--- src/rtl/xtool_pkg.sv ---
// Shared helpers for the pulse tools.
//  clogb2 : bits needed to hold the value v (at least 1)
//  xpd_state_e : xpulse_decode FSM encoding
package xtool_pkg;

  typedef enum logic [1:0] {
    IDLE  = 2'd0,
    MEAS  = 2'd1,
    STUCK = 2'd2
  } xpd_state_e;

  function automatic int clogb2(input int v);
    int x;
    int r;
    x = v;
    r = 0;
    while (x > 0) begin
      r++;
      x = x >> 1;
    end
    if (r == 0) r = 1;
    return r;
  endfunction

endpackage

--- src/rtl/xsync.sv ---
// N-flop level synchronizer, async active-low reset, flops clear to 0.
//  clk, rst_n : clock / reset
//  d          : raw (possibly asynchronous) level
//  q          : synchronized level; q = d combinationally when N = 0
module xsync #(
  parameter int N = 2
) (
  input  logic clk,
  input  logic rst_n,
  input  logic d,
  output logic q
);

  generate
    if (N == 0) begin : g_pass
      assign q = d;
    end else begin : g_sync
      logic [N-1:0] sync_q;

      always_ff @(posedge clk or negedge rst_n) begin
        if (!rst_n) begin
          sync_q <= '0;
        end else begin
          sync_q[0] <= d;
          for (int i = 1; i < N; i++) sync_q[i] <= sync_q[i-1];
        end
      end

      assign q = sync_q[N-1];
    end
  endgenerate

endmodule

--- src/rtl/xpulse_decode.sv ---
// Measures the high width of a stretched level pulse.
//  clk, rst_n : clock / async active-low reset
//  i_level    : stretched pulse input (async-safe when Nsync >= 2)
//  o_rise     : 1-clk strobe, measurement started
//  o_pulse    : 1-clk strobe, valid pulse ended (Nmin..Nmax)
//  o_width    : width of last valid pulse, held between o_pulse strobes
//  o_short    : 1-clk strobe, pulse ended below Nmin
//  o_long     : 1-clk strobe, input still high after Nmax clks
//  o_busy     : FSM not idle
module xpulse_decode
  import xtool_pkg::*;
#(
  parameter  int Nmin  = 4,
  parameter  int Nmax  = 16,
  parameter  int Nsync = 2,
  localparam int CW    = clogb2(Nmax)
) (
  input  logic          clk,
  input  logic          rst_n,
  input  logic          i_level,
  output logic          o_rise,
  output logic          o_pulse,
  output logic [CW-1:0] o_width,
  output logic          o_short,
  output logic          o_long,
  output logic          o_busy
);

  generate
    if (Nmin < 1) begin : g_err_nmin
      $error("xpulse_decode: Nmin must be >= 1");
    end
    if (Nmax < Nmin) begin : g_err_nmax
      $error("xpulse_decode: Nmax must be >= Nmin");
    end
    if (Nsync == 1) begin : g_err_nsync
      $error("xpulse_decode: a single synchronizer stage is not metastability safe");
    end
  endgenerate

  localparam logic [CW-1:0] NMIN_C = CW'(Nmin);
  localparam logic [CW-1:0] NMAX_C = CW'(Nmax);

  logic s_in;

  xsync #(.N(Nsync)) u_sync (
    .clk   (clk),
    .rst_n (rst_n),
    .d     (i_level),
    .q     (s_in)
  );

  xpd_state_e    state_q, state_d;
  logic [CW-1:0] cnt_q, cnt_d;
  logic [CW-1:0] width_d;
  logic          rise_d, pulse_d, short_d, long_d;

  // next state
  always_comb begin
    state_d = state_q;
    case (state_q)
      IDLE:    if (s_in) state_d = MEAS;
      MEAS:    if (!s_in) state_d = IDLE;
               else if (cnt_q == NMAX_C) state_d = STUCK;
      STUCK:   if (!s_in) state_d = IDLE;
      default: state_d = IDLE;
    endcase
  end

  // counter and next values of the registered outputs
  always_comb begin
    cnt_d   = cnt_q;
    width_d = o_width;
    rise_d  = 1'b0;
    pulse_d = 1'b0;
    short_d = 1'b0;
    long_d  = 1'b0;
    case (state_q)
      IDLE: if (s_in) begin
        cnt_d  = CW'(1);
        rise_d = 1'b1;
      end
      MEAS: begin
        if (s_in) begin
          // cnt saturates at Nmax: the STUCK transition stops it, so no wrap
          if (cnt_q == NMAX_C) long_d = 1'b1;
          else                 cnt_d  = cnt_q + CW'(1);
        end else if (cnt_q >= NMIN_C) begin
          pulse_d = 1'b1;
          width_d = cnt_q;
        end else begin
          short_d = 1'b1;
        end
      end
      default: ;
    endcase
  end

  always_ff @(posedge clk or negedge rst_n) begin
    if (!rst_n) begin
      state_q <= IDLE;
      cnt_q   <= '0;
      o_width <= '0;
      o_rise  <= 1'b0;
      o_pulse <= 1'b0;
      o_short <= 1'b0;
      o_long  <= 1'b0;
    end else begin
      state_q <= state_d;
      cnt_q   <= cnt_d;
      o_width <= width_d;
      o_rise  <= rise_d;
      o_pulse <= pulse_d;
      o_short <= short_d;
      o_long  <= long_d;
    end
  end

  assign o_busy = (state_q != IDLE);

endmodule
--- config.mk ---
export PLATFORM = ihp-sg13g2
export DESIGN_NAME = xpulse_decode
export DESIGN_NICKNAME = d
export VERILOG_FILES = /design/src/rtl/xtool_pkg.sv /design/src/rtl/xsync.sv /design/src/rtl/xpulse_decode.sv
export SDC_FILE = /design/constraint.sdc
export NUM_CORES = 1
export LEC_CHECK = 0
export ABC_AREA = 1
export BUFFER_PORTS_ARGS = -buffer_cell sg13g2_buf_2
export CAP_MARGIN = 15
export CORE_AREA = 18 18 81 84
export DETAILED_ROUTE_END_ITERATION = 8
export DIE_AREA = 0 0 99 102
export GPL_TIMING_DRIVEN = 0
export PLACE_DENSITY_LB_ADDON = 0.2
export SYNTH_ARGS = -nofsm -noshare
export SYNTH_HDL_FRONTEND = slang
export SYNTH_HIERARCHICAL = 1
export SYNTH_SLANG_ARGS = --single-unit
--- constraint.sdc ---
create_clock -name clk -period 0.8 [get_ports clk]
set_input_delay 0.16 -clock clk [delete_from_list [all_inputs] [get_ports clk]]
set_output_delay 0.16 -clock clk [all_outputs]
set_load 0.005 [all_outputs]
==> results of run 1 <==
per-stage QoR:
step                total power, mW  setup slack (ns)  setup TNS (ns)
floorplan                      1.52            0.0568               0
global placement               1.63           -0.0518          -0.134
detailed placement             1.64            -0.124          -0.580
CTS                            1.97           0.00142               0
global route                   2.06           -0.0424          -0.176
finish                         1.98            0.0117               0
cells by family after synthesis:
logic type / after synthesis / synth area share (%)
buffers and inverters: 12 / 5.34
AO/OA/AOI/OAI: 10 / 6.81
flip-flops: 18 / 64.9
multiplexers: 1 / 1.34
AND/OR/NAND/NOR: 35 / 21.6
final cells by class:
type | count | area, um^2
Clock buffer | 5 | 45.4
Fill cell | 253 | 2320
Clock inverter | 2 | 10.9
Multi-Input combinational cell | 46 | 441
Inverter | 12 | 74.4
Timing Repair Buffer | 23 | 229
Sequential cell | 18 | 894
power by group through the flow:
stage | registers [mW] | clock network [mW] | logic, mW
6_report | 1.41 | 0.317 | 0.247
5_1_grt | 1.42 | 0.363 | 0.278
4_1_cts | 1.41 | 0.330 | 0.230
3_5_place_dp | 1.42 | 0 | 0.215
3_3_place_gp | 1.42 | 0 | 0.207
2_1_floorplan | 1.42 | 0 | 0.102
registers in the layout, indices dropped and copies added (netlist names):
signal                cells
o_pulse                   1
o_short                   1
o_rise                    1
u_sync/g_sync.sync_q      2
o_width                   5
o_long                    1
state_q                   2
cnt_q                     5
path summary, 6_finish.rpt:
kind	to	depth (start not counted)
min in group asynchronous	o_width[3]	2
worst max register to register	cnt_q[4]	8
max in group asynchronous	o_width[1]	3
worst min register to register	u_sync/g_sync.sync_q[1]	0
worst min-delay path	u_sync/g_sync.sync_q[0]	1
worst max-delay path	cnt_q[4]	8
per-layer routing:
metal / vias up / routed length [um]
Metal2: 242 / 1280
Metal5: - / 0
Metal3: 6 / 837
Metal1: 317 / -
Metal4: 0 / 20
placed cells by master, fill, tap and decap left out:
master    count
nor3_1        2
nor4_2        1
nand3_1       3
inv_2         2
dfrbpq_1     11
inv_4         1
buf_4         1
o21ai_1       7
mux2_1        1
dfrbpq_2      7
a21oi_1       2
nand2_2       9
nor2_2        4
nand2_1       9
a22oi_1       1
buf_8         2
nor2_1        6
buf_2        17
inv_1        11
buf_1         8
nor2b_2       1
worst register-to-register path, stage by stage (launching register included):
cell and delay (ns):
dfrbpq_2 0.20, nor2_2 0.08, nand2_2 0.07, nor2_2 0.08
nor2b_2 0.05, buf_8 0.08, nand2_2 0.03, nand2_2 0.04
nand2_1 0.03
what timing repair did:
item                                    4_1_cts  5_1_grt
endpoints found under the setup margin        9        9
setup buffers                                 2        4
pin swaps                                     2        3
endpoints found under the hold margin         0        0
gates resized for setup                       9       13
==> results.txt, run 1 <==
Synth area leaders: dfrbpq_1 65%, nand2_1 7.5%, o21ai_1 4.7%
CORE AREA: 0.00401 mm^2
DRC viols: 0
Initial antenna violation count: 0
Tapcell count: 0
CP cell instances: nor2_2 -> nand2_2 -> nor2_2 -> nor2b_2 -> buf_8 -> nand2_2 -> nand2_2 -> nand2_1
Full die area: 0.0101 mm^2
Rows: 17
Metal2 GRT Util: 8.93%
First drt pass iteration count: 4
Startpoint types: register
CTS tree: built
Max-fanout violation count: 0
Mapped Area: 0.00136 mm^2
Number of global-route vias before repair: 567
Worst Setup Path Type: register to register
Initial DRC Count: 26
Ports: 13
CTS root buf: buf_2
Largest net degree at the start of global routing: 9
Share of layout cells above drive strength 1: 42.5%
Period utilization: 98.5%
Post-Route Skew: 0.00303 ns
Max_slew headroom: 90.6%
DR WL/cell: 20.2 um
Average vias per placed instance: 5.33
CTS Hold Buffers Added: 0
Global route total overflow: 0
# setup viols final: 0
Worst EP required: 0.87 ns
Initial Utilization: 33.9%
Slowest-stage cell, CP: dfrbpq_2
Netlist cell types: 16
Max_cap viols: 0
Final Critical Period: 0.788 ns
Final core utilization: 42.3%
Metal3 GRT Util: 4.76%
Final ANT Viol Nets: 0
WL final: 2140 um
Final Instance Area: 0.00169 mm^2
CP max FO: 8
Most instantiated cells after synthesis: 18 x dfrbpq_1, 14 x nand2_1, 10 x inv_1, 8 x nor2_1, 7 x o21ai_1
Status: complete, no violations
Total track usage: 3.32%
Layout area overhead: 24.7%
Dpl hpwl: 1540 um
First-pass GRT wire length: 3350 um
TritonCTS buffer count: 5
HP Class: input port to register
# diodes: 0
Clk slew on worst S/H paths: 0.05 ns
CP most frequent cell: nand2_2
Die Wd: 99 um
P_sw: 0.353 mW
GR Util Metal4: 0%
Worst flop-to-flop path startpoint: cnt_q[3]
Most used routing layer: Metal2
Dominant cell type by area after synthesis: dfrbpq_1
Syn nets: 79
Layout Cells excl Fill: 106
Pin slew with the least headroom to its limit: 0.236 ns
Max incr delay on CP: 0.20 ns
CTS H-tree lvls: 2
Net Sw Frac: 17.8%
RSZ-0062 raised after global routing: yes
Clock group share of total power: 16.0%
Most frequent cell after synthesis: dfrbpq_1
Syn Inst Count: 76
Worst hold slack: 0.0567 ns
Gpl congestion: 0.464
Hold Violations, Final: 0
Int Pwr: 1.62 mW
Placed cell areas: 0.00150 mm^2
Layout net count: 109
Synth Register Bits: 18
Seq pwr share: 71.5%
Clock Sink Count: 18
Clock buffer depth: 2
Worst Path Buf+Inv: 1
Clock Latency Late Sink: 0.19 ns
Share of the yosys chip area belonging to registers: 64.9%
Die Y-Extent: 102 um
Cells after DPL: 93
F_max: 1270 MHz
Post-synthesis average cell area: 17.9 um^2
Via count: 565
Worst Hold Launch: i_level
CP Capture Type: register
Maximum vdd drop: 0.0151 V
CP delay by family, top: simple AND/OR/NAND/NOR gates
Leakage: 153 nW
Worst reg2reg setup slack: 0.01 ns
Warnings from Yosys: 4
Fin. max-slew vios: 0
Origin of the worst setup path: cnt_q[3]
CP Data Arrival Time: 0.86 ns
Pwr dens: 1170 mW/mm^2
Synth Flop Type: dfrbpq_1
Share of the synthesized area in the top cell type: 64.9%
Port Buf Inserts: 12
Comb pwr share: 12.5%
(Power assumes the default switching activity.)
==> run 2: changes to the inputs <==
SETUP_SLACK_MARGIN = 0.5   (was unset)
==> results.txt, run 2 (synthesis gave the netlist of run 1 again) <==
Via count: 645
Clk slew on worst S/H paths: 0.07 ns
CTS tree: built
Average vias per placed instance: 5.08
Layout area overhead: 45.8%
First-pass GRT wire length: 3750 um
Tapcell count: 0
Worst Setup Path Type: register to register
CP Capture Type: register
Dpl hpwl: 1450 um
Initial antenna violation count: 0
Die Y-Extent: 102 um
RSZ-0062 raised after global routing: yes
Initial Utilization: 33.9%
Pin slew with the least headroom to its limit: 0.166 ns
First drt pass iteration count: 3
Number of global-route vias before repair: 650
Rows: 17
Port Buf Inserts: 12
DR WL/cell: 19.7 um
Most frequent cells in the layout: 24 x buf_1, 18 x buf_2, 11 x nand2_2
Layout net count: 129
CTS Hold Buffers Added: 0
Post-Route Skew: 0.0161 ns
Global route total overflow: 0
Max_slew headroom: 93.4%
F_max: 1210 MHz
Worst EP required: 0.88 ns
CTS H-tree lvls: 2
# setup viols final: 1
Failing checks: setup timing
Final Critical Period: 0.824 ns
Maximum vdd drop: 0.00554 V
Layout Cells excl Fill: 127
Gpl congestion: 0.458
Ports: 13
Initial DRC Count: 20
Period utilization: 103%
Fillers: 229
Leakage: 142 nW
Full die area: 0.0101 mm^2
Largest net degree at the start of global routing: 9
DRC viols: 0
Clock Sink Count: 18
Startpoint types: register
Fin. max-slew vios: 0
Clock Latency Late Sink: 0.20 ns
WL final: 2510 um
Max_cap viols: 0
Largest registers: cnt_q: 5 flops, o_width: 5 flops
Total track usage: 3.63%
Commonest non-fill, non-tap cell in the layout: buf_1
HP Class: input port to register
Clock buffer depth: 2
Final ANT Viol Nets: 0
# diodes: 0
Setup WS post-layout: -0.0241 ns
CP Data Arrival Time: 0.90 ns
Hold Violations, Final: 0
Max-fanout violation count: 0
Cells after DPL: 93
TritonCTS buffer count: 5
Status: finished with violations
Share of layout cells above drive strength 1: 44.1%
CTS root buf: buf_2
CORE AREA: 0.00401 mm^2
Total power: 2.11 mW
Pwr dens: 1070 mW/mm^2
Die Wd: 99 um
CP max FO: 3
Final core utilization: 49.4%
## run 2: cell count changes in the layout (fill, tap and decap cells not counted), sizes merged
| cell | delta |
|---|---|
| buf | +21 |
## run 2: final timing paths
kind                       slack, ns  cells past startpoint                    start                       to
max                            -0.02                      6                 cnt_q[1]                 cnt_q[4]
min reg2reg                     0.20                      0  u_sync/g_sync.sync_q[0]  u_sync/g_sync.sync_q[1]
max reg2reg                    -0.02                      6                 cnt_q[1]                 cnt_q[4]
min                             0.05                      1                  i_level  u_sync/g_sync.sync_q[0]
max in group asynchronous       0.50                      3                    rst_n                  o_short
min in group asynchronous       0.20                      2                    rst_n               o_width[3]
## run 2: routing by layer
layer	wire, um	global-route usage, %
Metal4	84	0.188
Metal5	0	0
Metal3	933	5.76
Metal2	1490	8.89
## run 2: through the flow
step	TNS (ns)	instance area (um^2)	worst slack, ns	hold slack [ns]
2_1_floorplan	0	1380	0.0646	0.184
3_3_place_gp	-0.0603	1490	-0.0263	0.184
3_5_place_dp	-0.455	1530	-0.0968	0.186
4_1_cts	0	1900	0.0190	0.0444
5_1_grt	-0.220	1980	-0.0958	0.0211
6_report	-0.0241	1980	-0.0241	0.0492
## run 2: layout make-up
| type | count | area, um^2 | area share (%) |
|---|---|---|---|
| Multi-Input combinational cell | 46 | 452 | 22.8 |
| Sequential cell | 18 | 896 | 45.2 |
| Inverter | 12 | 85.3 | 4.30 |
| Clock inverter | 2 | 10.9 | 0.549 |
| Clock buffer | 6 | 52.6 | 2.66 |
| Timing Repair Buffer | 43 | 484 | 24.5 |
## run 2: power by group
group,internal (mW),switching (mW)
combinational,0.188,0.157
clock,0.145,0.204
sequential,1.38,0.0394
total,1.71,0.400
## run 2: worst max-delay path: stages, from the launching register on
cell      delay, ns
dfrbpq_2       0.22
nand2_2        0.07
inv_2          0.05
nand3_1        0.15
inv_1          0.08
nand3_1        0.09
nand2_1        0.04
## run 2: timing repair
item	4_1_cts	5_1_grt
setup buffers	19	7
pin swaps	5	4
gates resized for setup	27	8
gates cloned	0	0
setup endpoints to repair	42	26
==> run 3: changes to the inputs <==
==> constraint.sdc (replaced) <==
create_clock -name clk -period 0.8 [get_ports clk]
set_input_delay 0.04 -clock clk [delete_from_list [all_inputs] [get_ports clk]]
set_output_delay 0.04 -clock clk [all_outputs]
set_load 0.005 [all_outputs]
==> results.txt, run 3 (synthesis gave the netlist of run 1 again) <==
Fillers: 234
Share of layout cells above drive strength 1: 43.7%
Commonest non-fill, non-tap cell in the layout: buf_1
# diodes: 0
Via count: 648
Failing checks: hold timing
Worst hold slack: -0.0720 ns
CTS tree: built
Port Buf Inserts: 12
Cells after DPL: 93
Layout Cells excl Fill: 126
CP most frequent cell: nand2_2
CTS root buf: buf_2
Max_cap viols: 0
Initial Utilization: 33.9%
Tapcell count: 0
Number of global-route vias before repair: 655
Max-fanout violation count: 0
Ports: 13
Fin. max-slew vios: 0
Hold Violations, Final: 1
Maximum vdd drop: 0.00500 V
CP Capture Type: register
Clock Latency Late Sink: 0.20 ns
Layout net count: 128
Largest net degree at the start of global routing: 9
Final Critical Period: 0.795 ns
Startpoint types: register
CORE AREA: 0.00401 mm^2
WL final: 2440 um
Full die area: 0.0101 mm^2
TritonCTS buffer count: 5
CP max FO: 3
Most frequent cells in the layout: 24 x buf_1, 19 x buf_2, 11 x nand2_2
CP cell instances: nand2_2 -> inv_2 -> nand3_1 -> nand2_2 -> nand2_2 -> nand2_1 -> nand2_1
Worst EP required: 0.88 ns
Post-Route Skew: 0.0161 ns
Die Wd: 99 um
Initial DRC Count: 37
Dpl hpwl: 1450 um
Initial antenna violation count: 0
Leakage: 145 nW
Max incr delay on CP: 0.22 ns
Rows: 17
Pwr dens: 1100 mW/mm^2
Worst Setup Path Type: register to register
DRC viols: 0
Gpl congestion: 0.458
# setup viols final: 0
Die Y-Extent: 102 um
Status: finished with violations
Slowest-stage cell, CP: dfrbpq_2
First-pass GRT wire length: 3770 um
DR WL/cell: 19.4 um
Global route total overflow: 0
Pin slew with the least headroom to its limit: 0.129 ns
CTS H-tree lvls: 2
CP Data Arrival Time: 0.88 ns
Setup TNS: 0 ns
Max_slew headroom: 94.9%
First drt pass iteration count: 4
Final ANT Viol Nets: 0
Layout area overhead: 39.1%
F_max: 1260 MHz
Largest registers: cnt_q: 5 flops, o_width: 5 flops
Period utilization: 99.4%
Clock buffer depth: 2
Average vias per placed instance: 5.14
Total track usage: 3.63%
HP Class: input port to register
Clk slew on worst S/H paths: 0.07 ns
Clock Sink Count: 18
RSZ-0062 raised after global routing: yes
==> run 3: metal layers <==
metal	GRT usage [%]	part of all wire (%)	wire length [um]	up-vias
Metal4	0	2.9	70	0
Metal5	0	0	0	-
Metal1	-	-	-	354
Metal3	5.28	37	913	14
Metal2	9.69	60	1450	280
==> run 3: final cells by class <==
type	count	area, um^2	share of cell area [%]
Clock buffer	6	52.6	2.78
Sequential cell	18	896	47.4
Timing Repair Buffer	42	394	20.8
Clock inverter	2	10.9	0.576
Multi-Input combinational cell	46	452	23.9
Inverter	12	85.3	4.51
==> run 3: power by group <==
part | switching (mW) | internal (mW) | total, mW
clock | 0.205 | 0.145 | 0.351
combinational | 0.154 | 0.165 | 0.319
sequential | 0.0393 | 1.38 | 1.42
==> run 3: critical path: cells and delay by family, from the launching register on <==
| kind | cells | cell delay [ns] |
|---|---|---|
| buf+inv | 1 | 0.05 |
| flops | 1 | 0.22 |
| simple gates | 6 | 0.41 |
==> run 3: repair_timing <==
action	in CTS	in global routing
pin swaps	7	6
setup buffers	21	4
setup endpoints to repair	42	26
resized for setup	21	8
endpoints found under the hold margin	1	1
==> run 3: worst paths after layout <==
check                                               end                     from  depth (start not counted)  slack [ns]
worst max-delay path                           cnt_q[4]                 cnt_q[1]                          7       0.005
min in group asynchronous                    o_width[3]                    rst_n                          2        0.13
max in group asynchronous                        o_rise                    rst_n                          3        0.50
worst max register to register                 cnt_q[4]                 cnt_q[1]                          7       0.005
worst min-delay path            u_sync/g_sync.sync_q[0]                  i_level                          1       -0.07
worst min register to register  u_sync/g_sync.sync_q[1]  u_sync/g_sync.sync_q[0]                          0        0.20
==> run 3: metrics by stage <==
step	power, mW	hold slack (ns)	util [%]	setup WS, ns	instance area [um^2]
floorplan	1.53	0.0722	-	0.0646	1380
global placement	1.64	0.131	37.1	-0.0262	1490
detailed placement	1.65	0.131	38.1	-0.0968	1530
CTS	2.07	-0.0756	45.6	0.0210	1830
global route	2.18	-0.100	47.1	-0.0733	1890
finish	2.09	-0.0720	47.1	0.00497	1890
